## src/rtl/mem_arb_pkg.sv

```systemverilog
// rtl/mem_arb_pkg.sv - shared encodings and defaults for the unified-memory port arbiter
package mem_arb_pkg;

   typedef enum logic [1:0] {
      IDLE  = 2'd0,
      ISSUE = 2'd1,
      WAIT  = 2'd2,
      DONE  = 2'd3
   } arb_state_e;

   typedef enum logic {
      OWN_CPU = 1'b0,
      OWN_LD  = 1'b1
   } owner_e;

   localparam int MEM_LAT_DEF    = 2;
   localparam int STARVE_MAX_DEF = 4;
   // Wide enough for MEM_LAT up to 15
   localparam int WAIT_W         = 4;

endpackage

```

## src/rtl/mem_arb_pick.sv

```systemverilog
// rtl/mem_arb_pick.sv - CPU-priority pick with a saturating loader starvation counter
module mem_arb_pick
   import mem_arb_pkg::*;
#(
   parameter int STARVE_MAX = STARVE_MAX_DEF
) (
   input  logic   clk,
   input  logic   Reset,
   input  logic   in_idle,
   input  logic   cpu_req,
   input  logic   ld_req,
   output logic   win_valid,
   output owner_e win_owner
);
   localparam int SW = $clog2(STARVE_MAX + 1);

   logic [SW-1:0] starve_cnt_q, starve_cnt_d;
   logic          starved;

   assign starved = (starve_cnt_q == SW'(STARVE_MAX));

   always_comb begin
      win_valid    = in_idle && (cpu_req || ld_req);
      win_owner    = (ld_req && (!cpu_req || starved)) ? OWN_LD : OWN_CPU;
      starve_cnt_d = starve_cnt_q;
      // Only the arbitration cycle moves the counter; a lone ld_req blip mid-access is ignored
      if (in_idle) begin
         if (!ld_req || win_owner == OWN_LD) begin
            starve_cnt_d = '0;
         end else if (!starved) begin
            starve_cnt_d = starve_cnt_q + SW'(1);
         end
      end
   end

   always_ff @(posedge clk) begin
      if (Reset) begin
         starve_cnt_q <= '0;
      end else begin
         starve_cnt_q <= starve_cnt_d;
      end
   end

endmodule

```

## src/rtl/mem_port_arbiter.sv

```systemverilog
// rtl/mem_port_arbiter.sv - shares the single-port memory between CPU and loader, one access at a time
module mem_port_arbiter
   import mem_arb_pkg::*;
#(
   parameter int ADDR_W     = 16,
   parameter int DATA_W     = 32,
   parameter int MEM_LAT    = MEM_LAT_DEF,
   parameter int STARVE_MAX = STARVE_MAX_DEF
) (
   input  logic              clk,
   input  logic              Reset,
   input  logic              cpu_req,
   input  logic              cpu_we,
   input  logic [ADDR_W-1:0] cpu_addr,
   input  logic [DATA_W-1:0] cpu_wdata,
   output logic              cpu_gnt,
   output logic              cpu_done,
   output logic [DATA_W-1:0] cpu_rdata,
   input  logic              ld_req,
   input  logic              ld_we,
   input  logic [ADDR_W-1:0] ld_addr,
   input  logic [DATA_W-1:0] ld_wdata,
   output logic              ld_gnt,
   output logic              ld_done,
   output logic [DATA_W-1:0] ld_rdata,
   output logic              mem_en,
   output logic              mem_we,
   output logic [ADDR_W-1:0] mem_addr,
   output logic [DATA_W-1:0] mem_wdata,
   input  logic [DATA_W-1:0] mem_rdata,
   output logic              busy
);
   arb_state_e        state_q, state_d;
   owner_e            owner_q, owner_d;
   logic              we_q, we_d;
   logic [WAIT_W-1:0] wait_q, wait_d;
   logic              cpu_gnt_q, cpu_gnt_d, ld_gnt_q, ld_gnt_d;
   logic              cpu_done_q, cpu_done_d, ld_done_q, ld_done_d;
   logic              mem_en_q, mem_en_d, mem_we_q, mem_we_d;
   logic [ADDR_W-1:0] mem_addr_q, mem_addr_d;
   logic [DATA_W-1:0] mem_wdata_q, mem_wdata_d;
   logic [DATA_W-1:0] cpu_rdata_q, cpu_rdata_d, ld_rdata_q, ld_rdata_d;
   logic              win_valid;
   owner_e            win_owner;

   mem_arb_pick #(.STARVE_MAX(STARVE_MAX)) u_pick (
      .clk       (clk),
      .Reset     (Reset),
      .in_idle   (state_q == IDLE),
      .cpu_req   (cpu_req),
      .ld_req    (ld_req),
      .win_valid (win_valid),
      .win_owner (win_owner)
   );

   always_comb begin
      state_d     = state_q;
      owner_d     = owner_q;
      we_d        = we_q;
      wait_d      = wait_q;
      cpu_gnt_d   = 1'b0;
      ld_gnt_d    = 1'b0;
      cpu_done_d  = 1'b0;
      ld_done_d   = 1'b0;
      mem_en_d    = 1'b0;
      mem_we_d    = 1'b0;
      mem_addr_d  = '0;
      mem_wdata_d = '0;
      cpu_rdata_d = cpu_rdata_q;
      ld_rdata_d  = ld_rdata_q;
      case (state_q)
         IDLE: begin
            // The registered mem_* strobe is the latched copy the ISSUE cycle presents
            if (win_valid) begin
               state_d = ISSUE;
               owner_d = win_owner;
               if (win_owner == OWN_LD) begin
                  we_d        = ld_we;
                  mem_addr_d  = ld_addr;
                  mem_wdata_d = ld_wdata;
                  ld_gnt_d    = 1'b1;
               end else begin
                  we_d        = cpu_we;
                  mem_addr_d  = cpu_addr;
                  mem_wdata_d = cpu_wdata;
                  cpu_gnt_d   = 1'b1;
               end
               mem_en_d = 1'b1;
               mem_we_d = we_d;
            end
         end
         ISSUE: begin
            state_d = WAIT;
            wait_d  = WAIT_W'(MEM_LAT - 1);
         end
         WAIT: begin
            if (wait_q == '0) begin
               state_d = DONE;
               if (owner_q == OWN_LD) begin
                  ld_done_d = 1'b1;
                  if (!we_q) ld_rdata_d = mem_rdata;
               end else begin
                  cpu_done_d = 1'b1;
                  if (!we_q) cpu_rdata_d = mem_rdata;
               end
            end else begin
               wait_d = wait_q - WAIT_W'(1);
            end
         end
         DONE:    state_d = IDLE;
         default: state_d = IDLE;
      endcase
   end

   always_ff @(posedge clk) begin
      if (Reset) begin
         state_q     <= IDLE;
         owner_q     <= OWN_CPU;
         we_q        <= 1'b0;
         wait_q      <= '0;
         cpu_gnt_q   <= 1'b0;
         ld_gnt_q    <= 1'b0;
         cpu_done_q  <= 1'b0;
         ld_done_q   <= 1'b0;
         mem_en_q    <= 1'b0;
         mem_we_q    <= 1'b0;
         mem_addr_q  <= '0;
         mem_wdata_q <= '0;
         cpu_rdata_q <= '0;
         ld_rdata_q  <= '0;
      end else begin
         state_q     <= state_d;
         owner_q     <= owner_d;
         we_q        <= we_d;
         wait_q      <= wait_d;
         cpu_gnt_q   <= cpu_gnt_d;
         ld_gnt_q    <= ld_gnt_d;
         cpu_done_q  <= cpu_done_d;
         ld_done_q   <= ld_done_d;
         mem_en_q    <= mem_en_d;
         mem_we_q    <= mem_we_d;
         mem_addr_q  <= mem_addr_d;
         mem_wdata_q <= mem_wdata_d;
         cpu_rdata_q <= cpu_rdata_d;
         ld_rdata_q  <= ld_rdata_d;
      end
   end

   assign cpu_gnt   = cpu_gnt_q;
   assign ld_gnt    = ld_gnt_q;
   assign cpu_done  = cpu_done_q;
   assign ld_done   = ld_done_q;
   assign cpu_rdata = cpu_rdata_q;
   assign ld_rdata  = ld_rdata_q;
   assign mem_en    = mem_en_q;
   assign mem_we    = mem_we_q;
   assign mem_addr  = mem_addr_q;
   assign mem_wdata = mem_wdata_q;
   assign busy      = (state_q != IDLE);

endmodule
```

## config.mk

```make
export PLATFORM = ihp-sg13g2
export DESIGN_NAME = mem_port_arbiter
export DESIGN_NICKNAME = d
export VERILOG_FILES = /design/src/rtl/mem_arb_pkg.sv /design/src/rtl/mem_arb_pick.sv /design/src/rtl/mem_port_arbiter.sv
export SDC_FILE = /design/constraint.sdc
export NUM_CORES = 1
export LEC_CHECK = 0
export BUFFER_PORTS_ARGS = -buffer_cell sg13g2_buf_2
export CAP_MARGIN = 25
export CORE_MARGIN = 24
export CORE_UTILIZATION = 40
export CTS_BUF_LIST = sg13g2_buf_16
export DETAILED_ROUTE_END_ITERATION = 12
export PLACE_DENSITY = 0.73
export REMOVE_ABC_BUFFERS = 1
export SLEW_MARGIN = 15
export SYNTH_ARGS = -nofsm -noshare
export SYNTH_HDL_FRONTEND = slang
export SYNTH_SLANG_ARGS = --single-unit
export TNS_END_PERCENT = 5
```

## constraint.sdc

```tcl
create_clock -name clk -period 1.11 [get_ports clk]
set_clock_uncertainty 0.1 [all_clocks]
set_input_delay 0.222 -clock clk [delete_from_list [all_inputs] [get_ports clk]]
set_output_delay 0.222 -clock clk [all_outputs]
set_load 0.1 [all_outputs]
```

# [Word level (Yosys, flattened, before mapping)]
# Index checks and enable logic that the tools add are counted.
# W data, S select, Z words.
[op_classes] addsub=2 n_mul=0 n_div=0 magnitude_cmp=0 n_eq_ne=8 n_shift=0 n_mux=16 n_bitwise=6 n_reduce_logical=20
[op_table] operator="$mux W32" n=1
[op_table] operator="$mux W16" n=1
[op_table] operator="$ne A2 B2 Y1 const B" n=4
[op_table] operator="$pmux W2 S4" n=1
[op_table] operator="$pmux W4 S2" n=1
[op_table] operator="$reduce_and A2 Y1" n=4
[op_table] operator="$reduce_and A4 Y1" n=2
[op_table] operator="$mux W1" n=7
[op_table] operator="$mux W3" n=2
[op_table] operator="$not A1 Y1" n=6
[op_table] operator="$reduce_or A3 Y1" n=2
[op_table] operator="$eq A2 B2 Y1 const B" n=2
[op_table] operator="$logic_not A4 Y1" n=1
[op_table] operator="$mux W2" n=2
[op_table] operator="$mux W4" n=1
[op_table] operator="$reduce_bool A2 Y1" n=2
[op_table] operator="$sub A4 B1 Y4 const B" n=1
[op_table] operator="$add A3 B1 Y3 const B" n=1
[op_table] operator="$eq A3 B3 Y1 const B" n=1
[op_table] operator="$logic_or A1 B1 Y1" n=3
[op_table] operator="$eq A2 B1 Y1 const B" n=1
[op_table] operator="$logic_and A1 B1 Y1" n=2
[op_table] operator="$logic_not A1 Y1" n=2
[op_table] operator="$logic_not A2 Y1" n=1
[op_table] operator="$reduce_or A2 Y1" n=1
[word_totals] ff_bits=129 latch_bits=0 ram_bits=0 rom_bits=0 out_inout_bits=119 n_memories=0

# [Depth between registers and ports, before layout]
# Gate-level depths: netlist of run 1.
[logic_depth] word_depth=7 mapped_depth=7 mapped_depth_nobuf=5

# [Modules after synthesis]
# Synthesis of run 1 repeated with hierarchy kept, for this count alone.
[unflattened] hier_cells=563 hier_area_um2=10795.6
[modules_own_cells] mod="mem_port_arbiter" instances=1 cells_per_inst=538 area_each_um2=10438.2 seq_area_each_um2=6172.6
[modules_own_cells] mod="mem_arb_pick" instances=1 cells_per_inst=25 area_each_um2=357.4 seq_area_each_um2=147.0

# [Least setup slack after synthesis of run 1]
# OpenSTA, ideal clock, no wires.
[synth_timing] kind="register to register" startpoint="register state_q[0]" endpoint="register u_pick.starve_cnt_q[0]" setup_time_ps=124 arrival_ps=905 slack_ps=-19 stages_incl_launch_ff=7 path_buffers=1 synth_period_minus_slack_ps=1129 path_cell_list="dfrbpq_1 buf_8 nor2_2 inv_1 nor2_1 a22oi_1 nor2_1"
[synth_between] elab_chain_cells=2
[synth_lines] element="start: declaration" line="mem_port_arbiter.sv:33" text="arb_state_e state_q, state_d;"
[synth_lines] element="start signal: assignment" line="mem_port_arbiter.sv:132" text="state_q <= state_d;"
[synth_lines] element="$logic_not A2 Y1" line="mem_port_arbiter.sv:49" text=".in_idle (state_q == IDLE),"
[synth_lines] element="$reduce_and A2 Y1 (no line)"
[synth_lines] element="end signal: assignment" line="mem_arb_pick.sv:40" text="starve_cnt_q <= starve_cnt_d;"
[synth_lines] element="end: declaration" line="mem_arb_pick.sv:17" text="logic [SW-1:0] starve_cnt_q, starve_cnt_d;"
# No other way between the ends.
# A chain may end at the register's enable or synchronous reset.

# [Worst setup path in the final report of run 1]
[layout_timing] startpoint="register state_q[1]" endpoint="output port busy"
[layout_between] elab_chain_cells=1
[layout_lines] element="$reduce_bool A2 Y1" line="mem_port_arbiter.sv:159" text="assign busy = (state_q != IDLE);"
[layout_lines] element="end: declaration" line="mem_port_arbiter.sv:31" text="output logic busy"
# No other way between the ends.

==> results of run 1 <==
[power by group through the flow]
stage	logic (µW)	registers (µW)	clock network, µW
floorplan	447	7440	0
global placement	1900	6720	0
detailed placement	1910	6730	0
CTS	2000	6690	8480
global route	2190	6710	8720
finish	2080	6690	8430
[worst register-to-register path, delay by kind of cell (launching register included)]
family	cells	stage delay, ps
AO/OA/AOI/OAI	1	90
buffers and inverters	2	210
flip-flops	1	190
AND/OR/NAND/NOR	3	390
[layout by cell type, fill, tap and decap left out, types with 30 or more instances in the layout]
cell	instances
sg13g2_dfrbpq_1	125
sg13g2_a21oi_2	84
sg13g2_dlygate4sd3_1	30
sg13g2_buf_2	271
sg13g2_buf_16	55
sg13g2_nand2_1	198
sg13g2_buf_1	45
sg13g2_a21oi_1	35
sg13g2_tiehi	129
sg13g2_nand2_2	33
[registers in the layout, summed over array words and instances, names as in the netlist]
signal	flops
cpu_rdata	32
mem_we	1
mem_addr	16
state_q	2
ld_done	1
wait_q	4
we_q	1
cpu_gnt	1
u_pick.starve_cnt_q	3
mem_wdata	32
ld_gnt	1
ld_rdata	32
mem_en	1
cpu_done	1
owner_q	1
[cell usage after synthesis, types with 7 or more instances]
| library cell | count |
|---|---|
| sg13g2_a21oi_1 | 42 |
| sg13g2_a21oi_2 | 77 |
| sg13g2_buf_1 | 8 |
| sg13g2_buf_16 | 8 |
| sg13g2_buf_2 | 15 |
| sg13g2_buf_4 | 7 |
| sg13g2_buf_8 | 9 |
| sg13g2_dfrbpq_1 | 129 |
| sg13g2_inv_1 | 7 |
| sg13g2_nand2_1 | 201 |
| sg13g2_nand2_2 | 30 |
| sg13g2_nor2_1 | 10 |
[cells by family after synthesis]
group                     synth area share
AOI/OAI and AO/OA                    0.149
xor gates and xnor gates           0.00263
other                             0.000657
and+or+nand+nor                      0.193
buffers and inverters               0.0823
DFF                                  0.572
[what timing repair did]
action | CTS | global route
setup buffers | 3 | 2
resized for setup | 13 | 28
setup endpoints to repair | 53 | 112
pin swaps | 3 | 26
hold buffers | 28 | 2
hold endpoints to repair | 33 | 2
[stage by stage]
| step | instance area (µm²) | setup WS (ps) |
|---|---|---|
| 2_1_floorplan | 11100 | -795 |
| 3_3_place_gp | 14700 | -81.6 |
| 3_5_place_dp | 14800 | -197 |
| 4_1_cts | 17500 | -54.2 |
| 5_1_grt | 17700 | -99.0 |
| 6_report | 17700 | -44.2 |
[final cells by class]
cell class,count,area (µm²)
fill,1211,9250
sequential,129,6330
timing repair buffer,392,4330
multi-input combinational,401,3880
clock buffer,49,2220
tie,129,936
inverter,7,43.5
clock inverter,1,5.44
[worst paths after layout]
check / startpoint / end / slack [ps]
max: state_q[1] / busy / -40
min: ld_addr[9] / mem_addr[9] / 10
max reg2reg: state_q[1] / cpu_rdata[18] / -10
min reg2reg: cpu_rdata[23] / cpu_rdata[23] / 190
[per-layer routing]
| metal | vias to the layer above | part of all wire | track usage |
|---|---|---|---|
| Metal1 | 2932 | - | - |
| Metal2 | 2383 | 0.48 | 0.186 |
| Metal3 | 43 | 0.51 | 0.156 |
| Metal4 | 0 | 0.0052 | 0.000484 |
| Metal5 | - | 0 | 0 |
==> results by stage, run 1 <==
Cells and area:
- After the flow finishes, the layout carries non-filler instances totaling 1108.
- The end-of-flow core utilization is 0.657.
- The number of antenna diodes in the final layout is 0.
- In the final layout, the share of cells above drive strength 1 is 0.449.
- The layout-stage area growth over the synthesis result is 60.5%.
- The total number of nets in the final design is 1243.

GRT:
- The first global-routing pass estimated 42300 µm of wire.
- The via count of the first global-routing pass came to 5781.
- The initial antenna violation count is 0.
- Entering global routing, the biggest net connects 17 pins.
- Across every metal layer, demand over resource in global routing totals 0.0850.
- Global routing finished with a remaining overflow of 0.

Floorplan:
- The overall die area is 0.0459 mm².
- The number of well taps is 0.
- The floorplan has 43 rows.
- The y dimension of the die is 214 µm.
- The die is 214 µm wide.
- After floorplanning, the core was sized to cover 0.0270 mm².
- The initial cell density of the core is 0.409.
- 253 I/O pins were placed.

Critical path:
- At the worst endpoint, the required time is 790 ps.
- At the worst endpoint, the arrival time is 830 ps.
- Along the worst path, the maximum fanout reaches 3.
- The endpoint kind of the worst setup timing path is a primary output.
- The kind of cell adding the most delay to the critical path is buffers and inverters.
- The worst setup path is launched from a register.
- The combined buffer and inverter count along the critical path is 4.
- The critical path goes through buf_8, nor2_2, buf_2, inv_4, buf_16.
- Measured in cells, the most critical reg-to-reg path has a length of 6.
- The worst setup path is of the register to primary output kind.
- The longest individual stage delay on the worst path is 190 ps.
- In this run the number of cells on the critical path is 5.
- On the critical path, the stage with the largest delay is an instance of sg13g2_dfrbpq_2.

Power and ir drop:
- Of the total power, the clock network draws 0.490.
- Summed over all cells, the static leakage comes to 0.766 µW.
- Of the total power, registers draw 0.389.
- The total power per unit cell area is 969 mW/mm².
- The switching power summed over all nets is 3490 µW.
- The worst-case vdd ir drop is 11700 µV.
- The total chip power is 17200 µW.
- The internal power of the cells totals 13700 µW.
- Of the total power, the share spent switching nets is 0.203.
- Of the total power, combinational logic draws 0.121.

Place:
- The congestion estimate from routability-driven global placement came to 0.622.
- The number of port buffers is 252.
- The placed wire-length estimate after detailed placement is 23700 µm.
- Including well taps, the total number of placed cells is 1023.

Clocking:
- After clock tree synthesis, the clock-pin slew on the worst setup and hold paths is 20 ps.
- Clock latency on the worst-skew pair, taken at its later pin, is 280 ps.
- The CTS tree is done.
- The clock passes through at most 3 buffers.
- The clock tree root buffer cell is sg13g2_buf_16.
- The number of H-tree levels is 5.
- The number of clock buffers added by TritonCTS is 49.
- The tree built by TritonCTS fans out to 129 sinks.

Logic synthesis:
- Dividing the synthesized area by the synthesized cell count gives 18.9 µm².
- Counting flops and latches in the post-synthesis netlist gives 129.
- The netlist uses 32 different library cells.
- For this run, the number of Yosys warnings is 1.
- In the post-synthesis netlist, the biggest area contributors are sg13g2_dfrbpq_1, sg13g2_nand2_1, sg13g2_a21oi_2.
- Synthesis produced 585 cells.
- For this run, the register share of the synthesized area comes to 0.572.
- The dominant synthesized flop cell is sg13g2_dfrbpq_1.
- The top cell type by total area after synthesis is sg13g2_dfrbpq_1.
- The area share of the largest cell type after synthesis is 0.572.
- The cell area that synthesis handed to floorplanning was 0.0111 mm².

STA:
- After layout, the worst setup slack is -44.2 ps.
- Setup repair after global routing could not meet its margin everywhere.
- Timing would allow up to 866 MHz.
- The pin slew with the least headroom to its limit is 244 ps.
- Headroom to the max-slew limit came out at 0.903.
- The number of endpoints with negative hold slack in the final report was 0.
- The max-fanout violation count is 1.
- The final worst hold slack is 13.9 ps.
- The final max-slew violation count was 0.
- Adding up every negative setup slack in the final design gives -55.8 ps.
- Setup violations remaining at the end of the flow were counted as 3.
- The post-route minimum period is 1150 ps.
- Dividing the final minimum period by the clock period gives 1.04.

Route:
- The post-detailed-route wirelength per cell is 26.9 µm.
- For this block, the routed nets add up to 29900 µm of wire.
- The count of nets left with antenna violations once routing finished came out at 0.
- The number of violations reported at the end of detailed-routing iteration 0 is 219.
- Summed over all nets, wire length on Metal3 after detailed routing comes to 15300 µm.
- The routed wire length on Metal4 is 156 µm.
- The first detailed-routing pass ran for 4 iterations.
- After detailed routing, the number of vias per cell comes to 4.84.
- In the final routing, the length of wire on Metal2 measures 14400 µm.
- For this run, design rule violations remaining after detail routing come to 0.
- The number of vias after detailed routing is 5358.

Flow run:
- The reported max-cap violation count is 0.

Min path:
- The worst hold path passes through 3 cells.
- In this run the worst hold path is classified as input pin to register.

Run status:
- The checks that failed: fanout limit, setup timing.
- The flow ran to the end, but the final reports show violations.
No activity file was read; power rests on OpenSTA's default activity.
==> run 2, diff against run 1 <==
--- a/config.mk
+++ b/config.mk
@@ -13,6 +13,7 @@
 export DETAILED_ROUTE_END_ITERATION = 12
 export PLACE_DENSITY = 0.73
 export REMOVE_ABC_BUFFERS = 1
+export SKIP_LAST_GASP = 1
 export SLEW_MARGIN = 15
 export SYNTH_ARGS = -nofsm -noshare
 export SYNTH_HDL_FRONTEND = slang
==> run 2 against run 1 <==
  * The flow still finishes with violations (fanout limit, setup timing)
  * Setup slack improved by 2.8 ps
  * Non-clock buffer count increased by 3
  * Maximum frequency increased by 0.24%
  * Die area unchanged
  * Sequential share of layout area increased by 0.16 points
  * Count of clock-buffer cells in the layout unchanged
  * Largest power group unchanged
  * Highest routed layer is now Metal5
==> results by stage, run 2 (synthesis gave the netlist of run 1 again) <==
Run status:
- Run status: complete, but fails checks (unchanged).
- Violated checks: fanout limit, setup timing (unchanged).

Power and ir drop:
- The total power per unit cell area is 972 mW/mm² (was 969 mW/mm²).
- The portion of total power attributed to the clock network was 0.491 (was 0.490).
- The leakage dissipation is 0.767 µW (was 0.766 µW).
- The sequential power share came to 0.390 (was 0.389).
- The switching power summed over all nets is 3480 µW (was 3490 µW).
- The logic gate share of total power is 0.120 (was 0.121).
- The switching power as a share of total power is 0.203 (about the same).
- The worst-case vdd ir drop is 11700 µV (about the same).
- The internal cell power is 13700 µW (about the same).

Min path:
- The type of the worst min-delay path is input pin to register (unchanged).

Route:
- The number of violations reported at the end of detailed-routing iteration 0 is 233 (was 219).
- The first-pass iteration count of the detailed router came to 4 (unchanged).
- The post-route Metal2 wirelength is 14200 µm (was 14400 µm).
- The routed wire length on Metal4 is 391 µm (was 156 µm).
- The routed length on Metal3 came to 15200 µm (was 15300 µm).
- The aggregate routed wire length was 29800 µm (was 29900 µm).
- The number of nets with antenna violations after routing is 0 (unchanged).
- The post-detailed-route wirelength per cell is 26.8 µm (was 26.9 µm).
- The total DRC errors in the routed layout came to 0 (unchanged).
- The via density per instance is 4.81 (was 4.84).
- The number of vias after detailed routing is 5340 (was 5358).

Clocking:
- The CTS tree is done (unchanged).
- The clock transition at the register clock pins on the worst setup and hold paths after CTS is 20 ps (about the same).
- The CTS sink count is 129 (unchanged).
- The number of buffers inserted during clock tree synthesis is 49 (unchanged).
- The number of buffers on the longest clock path is 3 (unchanged).
- The clock latency on the worst-skew pair is 280 ps (about the same).
- The clock tree root buffer cell is sg13g2_buf_16 (unchanged).
- The number of H-tree levels is 5 (unchanged).

STA:
- The number of endpoints failing setup at the final stage is 6 (was 3).
- The final max-slew violation count is 0 (unchanged).
- The upper clock frequency limit is 868 MHz (was 866 MHz).
- The worst path setup slack after routing is -41.4 ps (was -44.2 ps).
- The pin slew with the least headroom to its limit is 252 ps (was 244 ps).
- Setup repair after global routing missed its margin: true (unchanged).
- The number of endpoints with negative hold slack in the final report was 0 (unchanged).
- The final worst hold slack came to 16.1 ps (was 13.9 ps).
- The max-fanout violation count is 1 (unchanged).
- The relative max-transition margin is 0.899 (was 0.903).
- The final period utilization is 1.04 (about the same).
- The post-route minimum period is 1150 ps (about the same).

Floorplan:
- The I/O pin count is 253 (unchanged).
- The initial cell density of the core is 0.409 (unchanged).
- The overall die area is 0.0459 mm² (unchanged).
- The total number of placement rows was 43 (unchanged).
- The number of well taps is 0 (unchanged).
- The core outline area was 0.0270 mm² (unchanged).
- The y dimension of the die was 214 µm (unchanged).
- The die width was 214 µm (unchanged).

Cells and area:
- The leading cell type in the layout, fill and taps excluded is sg13g2_buf_2 (unchanged).
- The total number of nets in the final design is 1246 (was 1243).
- Commonest non-fill, non-tap cells in the layout: sg13g2_buf_2, sg13g2_nand2_1, sg13g2_tiehi (unchanged).
- The share of cells above drive strength 1 is 0.440 (was 0.449).
- The number of antenna repair diodes is 0 (unchanged).
- The layout-stage area growth over the synthesis result came to 59.9% (was 60.5%).

Critical path:
- The maximum fanout encountered on the critical timing path came to 3 (unchanged).
- The first element of the critical path is state_q[1] (unchanged).
- The signal arrival time at the worst endpoint was 830 ps (about the same).
- The capture point of the worst reg-to-reg path is mem_wdata[0] (was cpu_rdata[18]).
- The kind of critical path is register to primary output (unchanged).
- The capture point of the critical path is busy (unchanged).
- The depth of the worst register-to-register path is 8 (was 6).
- The endpoint kind of the worst setup timing path is a primary output (unchanged).
- The setup slack of the most critical reg-to-reg path is -30 ps (was -10 ps).
- The startpoint of the lowest-slack register-to-register path was state_q[1] (unchanged).
- The data required time at the worst endpoint was 790 ps (about the same).
- The critical path startpoint category is a register (unchanged).

Flow run:
- The reported max-cap violation count is 0 (unchanged).

GRT:
- The first-pass GRT wire length is 42300 µm (about the same).
- The largest net degree at the start of global routing is 17 (unchanged).
- The initial antenna violation count is 0 (unchanged).
- The residual overflow from global routing is 0 (unchanged).
- The via count of the first global-routing pass was 5782 (was 5781).
- The total global-route track usage is 0.0850 (about the same).

Place:
- The post-placement setup slack is -197 ps (unchanged).
- The placed wire-length estimate after detailed placement came to 23700 µm (unchanged).
- The number of port buffers is 252 (unchanged).
- The final weighted congestion of routability-driven global placement is 0.622 (unchanged).
-- run 2: what timing repair did --
| item | in CTS | in global routing |
|---|---|---|
| resized for setup | 9 | 17 |
| hold endpoints to repair | 34 | 1 |
| endpoints found under the setup margin | 53 | 113 |
| pin swaps | 1 | 6 |
| setup buffers | 3 | 5 |
| hold buffers | 29 | 1 |
-- run 2: how the worst min path moves through the flow --
stage | end | slack (ps) | depth (start not counted) | from
3_5_place_dp | ld_rdata[31] | 180 | 2 | ld_rdata[31]
6_report | mem_addr[9] | 20 | 3 | ld_addr[9]
3_3_place_gp | ld_rdata[31] | 180 | 2 | ld_rdata[31]
4_1_cts | mem_addr[1] | 0.08 | 3 | cpu_addr[1]
5_1_grt | ld_rdata[2] | 0.7 | 3 | mem_rdata[2]
2_1_floorplan | ld_rdata[10] | 170 | 1 | Reset
-- run 2: critical path, stage by stage (launching register included) --
cell             delay, ps
sg13g2_dfrbpq_2        190
sg13g2_buf_8            80
sg13g2_nor2_2           50
sg13g2_buf_2           100
sg13g2_inv_4            40
sg13g2_buf_16           90
-- run 2: power groups by stage --
stage          combinational (µW)  clock, µW  sequential (µW)
2_1_floorplan                 447          0             7440
3_3_place_gp                 1900          0             6720
3_5_place_dp                 1910          0             6730
4_1_cts                      2010       8480             6690
5_1_grt                      2160       8720             6710
6_report                     2050       8430             6690
-- run 2: area by class of cell --
cell class	instances	area, µm²
multi-input combinational	401	3850
timing repair buffer	395	4290
fill	1219	9330
clock buffer	49	2220
clock inverter	1	5.44
tie	129	936
sequential	129	6330
inverter	7	43.5
-- run 2: metal layers --
metal / vias up / track usage / share of wire
Metal1: 2938 / - / -
Metal5: - / 0 / 0.0011
Metal2: 2330 / 0.186 / 0.48
Metal4: 4 / 0 / 0.013
Metal3: 68 / 0.156 / 0.51
-- run 2: per-stage QoR --
step           utilization  TNS (ps)  area (µm²)  total power (µW)  cells
4_1_cts              0.649      -215       17500             17200   1105
3_5_place_dp         0.547     -3920       14800              8640   1023
5_1_grt              0.655     -3340       17700             17600   1111
6_report             0.655      -107       17700             17200   1111
3_3_place_gp         0.546     -2430       14700              8610   1022
2_1_floorplan            -    -67470       11100              7890    666
==> run 3, diff against run 2 <==
--- a/config.mk
+++ b/config.mk
@@ -9,7 +9,7 @@
 export CAP_MARGIN = 25
 export CORE_MARGIN = 24
 export CORE_UTILIZATION = 40
-export CTS_BUF_LIST = sg13g2_buf_16
+export CTS_BUF_LIST = sg13g2_buf_8 sg13g2_buf_16
 export DETAILED_ROUTE_END_ITERATION = 12
 export PLACE_DENSITY = 0.73
 export REMOVE_ABC_BUFFERS = 1
==> run 3 against run 2 <==
  * The run still ends with fanout limit, setup timing unresolved
  * Register-to-register slack worse by 40 ps
  * Routed wire length up 20%
  * Combinational power up 16%
  * Sequential power about the same
  * Critical path depth unchanged
  * Maximum frequency down 5.0%
  * Count of clock-buffer cells in the layout unchanged
  * Power down 13%
  * Flip-flop and latch count unchanged
  * Non-clock buffer count up 101
  * Largest cell class unchanged
  * Highest routed layer unchanged
==> results by stage, run 3 (synthesis gave the netlist of run 1 again) <==
Run status:
- Run status: complete, but fails checks (unchanged).
- Violated checks: fanout limit, setup timing (unchanged).

STA:
- The final period utilization is 1.09 (was 1.04).
- The final max-slew violation count came to 0 (unchanged).
- The number of endpoints with negative hold slack in the final report is 0 (unchanged).
- The relative max-transition margin came to 0.903 (was 0.899).
- The pin slew with the least headroom to its limit is 243 ps (was 252 ps).
- Setup repair after global routing missed its margin: true (unchanged).
- The number of endpoints failing setup at the final stage is 75 (was 6).
- The max-fanout violation count was 1 (unchanged).
- The final total negative setup slack was -1630 ps (was -107 ps).
- The post-route minimum period is 1210 ps (was 1150 ps).
- The worst path setup slack after routing is -102 ps (was -41.4 ps).
- The upper clock frequency limit is 825 MHz (was 868 MHz).

Cells and area:
- The leading cell type in the layout, fill and taps excluded is sg13g2_buf_2 (unchanged).
- The post-route cell area is 0.0186 mm² (was 0.0177 mm²).
- The layout-stage area growth over the synthesis result was 68.7% (was 59.9%).
- The total number of nets in the final design is 1347 (was 1246).
- The area used by multi-input combinational logic was 0.00385 mm² (about the same).
- Commonest non-fill, non-tap cells in the layout: sg13g2_buf_2, sg13g2_nand2_1, sg13g2_dlygate4sd3_1 (was sg13g2_buf_2, sg13g2_nand2_1, sg13g2_tiehi).
- The number of antenna repair diodes is 0 (unchanged).
- The share of cells above drive strength 1 came to 0.401 (was 0.440).
- The layout filler cell count is 1114 (was 1219).
- The sequential standard cell area is 0.00632 mm² (was 0.00633 mm²).

Critical path:
- The critical path startpoint category was a register (unchanged).
- The capture point of the critical path is busy (unchanged).
- The endpoint kind of the worst setup timing path is a primary output (unchanged).
- The kind of critical path is register to primary output (unchanged).
- The maximum fanout encountered on the critical timing path is 2 (was 3).
- The signal arrival time at the worst endpoint is 890 ps (was 830 ps).
- The setup slack of the most critical reg-to-reg path came to -70 ps (was -30 ps).
- The depth of the worst register-to-register path is 7 (was 8).
- The capture point of the worst reg-to-reg path is cpu_rdata[8] (was mem_wdata[0]).
- The data required time at the worst endpoint is 790 ps (about the same).
- The startpoint of the lowest-slack register-to-register path is state_q[1] (unchanged).
- The first element of the critical path was state_q[1] (unchanged).

Route:
- The post-route Metal2 wirelength is 17800 µm (was 14200 µm).
- The total DRC errors in the routed layout is 0 (unchanged).
- The number of violations reported at the end of detailed-routing iteration 0 is 456 (was 233).
- The via density per instance came to 5.16 (was 4.81).
- The routed wire length on Metal4 is 1680 µm (was 391 µm).
- The number of vias after detailed routing came to 6252 (was 5340).
- The number of nets with antenna violations after routing is 0 (unchanged).
- The post-detailed-route wirelength per cell was 29.6 µm (was 26.8 µm).
- The aggregate routed wire length is 35900 µm (was 29800 µm).
- The first-pass iteration count of the detailed router is 5 (was 4).
- The routed length on Metal3 is 16300 µm (was 15200 µm).

Clocking:
- The number of H-tree levels is 5 (unchanged).
- The CTS tree is done (unchanged).
- The CTS sink count is 129 (unchanged).
- The clock transition at the register clock pins on the worst setup and hold paths after CTS is 20 ps (about the same).
- The clock latency on the worst-skew pair is 360 ps (was 280 ps).
- The number of buffers on the longest clock path came to 3 (unchanged).
- The clock tree root buffer cell is sg13g2_buf_8 (was sg13g2_buf_16).
- The number of buffers inserted during clock tree synthesis was 49 (unchanged).

Floorplan:
- The die width is 214 µm (unchanged).
- The number of well taps came to 0 (unchanged).
- The initial cell density of the core is 0.409 (unchanged).
- The core outline area is 0.0270 mm² (unchanged).
- The overall die area was 0.0459 mm² (unchanged).
- The total number of placement rows is 43 (unchanged).
- The I/O pin count is 253 (unchanged).
- The y dimension of the die is 214 µm (unchanged).

Place:
- The number of port buffers is 252 (unchanged).
- The final weighted congestion of routability-driven global placement is 0.622 (unchanged).
- The placed wire-length estimate after detailed placement is 23700 µm (unchanged).
- The placement-stage cell area was 0.0148 mm² (unchanged).

Min path:
- The type of the worst min-delay path was input pin to register (unchanged).

GRT:
- The total global-route track usage came to 0.103 (was 0.0850).
- The largest net degree at the start of global routing is 17 (unchanged).
- The initial antenna violation count is 0 (unchanged).
- The via count of the first global-routing pass is 6593 (was 5782).
- The first-pass GRT wire length is 51100 µm (was 42300 µm).
- The residual overflow from global routing is 0 (unchanged).

Power and ir drop:
- The worst-case vdd ir drop is 72400 µV (was 11700 µV).
- The leakage dissipation came to 0.731 µW (was 0.767 µW).
- The total power per unit cell area came to 806 mW/mm² (was 972 mW/mm²).

Flow run:
- The reported max-cap violation count is 0 (unchanged).
run 3: area by class of cell:
class,count,area share
clock buffers,49,0.0807
clock inverters,1,0.000292
inverters,7,0.00234
multi-input cells,401,0.206
flip-flops and latches,129,0.339
tie cells,129,0.0502
repair buffers,496,0.321
run 3: critical path: stages, from the launching register on:
cell             delay, ps
sg13g2_dfrbpq_2        180
sg13g2_buf_8            70
sg13g2_nor2_2           50
sg13g2_buf_2           100
sg13g2_inv_4            40
sg13g2_buf_16           80
run 3: worst min path at each step:
stage / from / endpoint / slack [ps] / cells past startpoint
floorplan: Reset / ld_rdata[10] / 170 / 1
global placement: ld_rdata[31] / ld_rdata[31] / 180 / 2
detailed placement: ld_rdata[31] / ld_rdata[31] / 180 / 2
CTS: Reset / cpu_done / 20 / 3
global route: Reset / cpu_done / 30 / 3
finish: Reset / cpu_done / 40 / 3
run 3: power breakdown:
group          internal, µW  switching, µW
clock network          4260           1700
registers              6620           68.9
logic                   895           1470
run 3: metrics by stage:
stage	power (µW)	instances	worst slack [ps]	util	hold WS [ps]
final	15000	1212	-102	0.691	41.1
after global routing	15400	1212	-161	0.691	34.2
after CTS	14900	1207	-119	0.683	24.0
after detailed placement	8640	1023	-197	0.547	182
after global placement	8610	1022	-81.6	0.546	179
after floorplan	7890	666	-795	-	172
run 3: repair_timing:
item | 4_1_cts | 5_1_grt
setup buffers | 4 | 5
pin swaps | 1 | 3
setup endpoints to repair | 114 | 225
endpoints found under the hold margin | 114 | 0
hold buffers | 130 | 0
resized for setup | 8 | 21
run 3: metal layers:
metal / vias to the layer above / part of all wire / GRT usage
Metal3: 210 / 0.45 / 0.167
Metal2: 2880 / 0.50 / 0.247
Metal1: 3148 / - / -
Metal4: 14 / 0.047 / 0.00687
Metal5: - / 0.0035 / 0
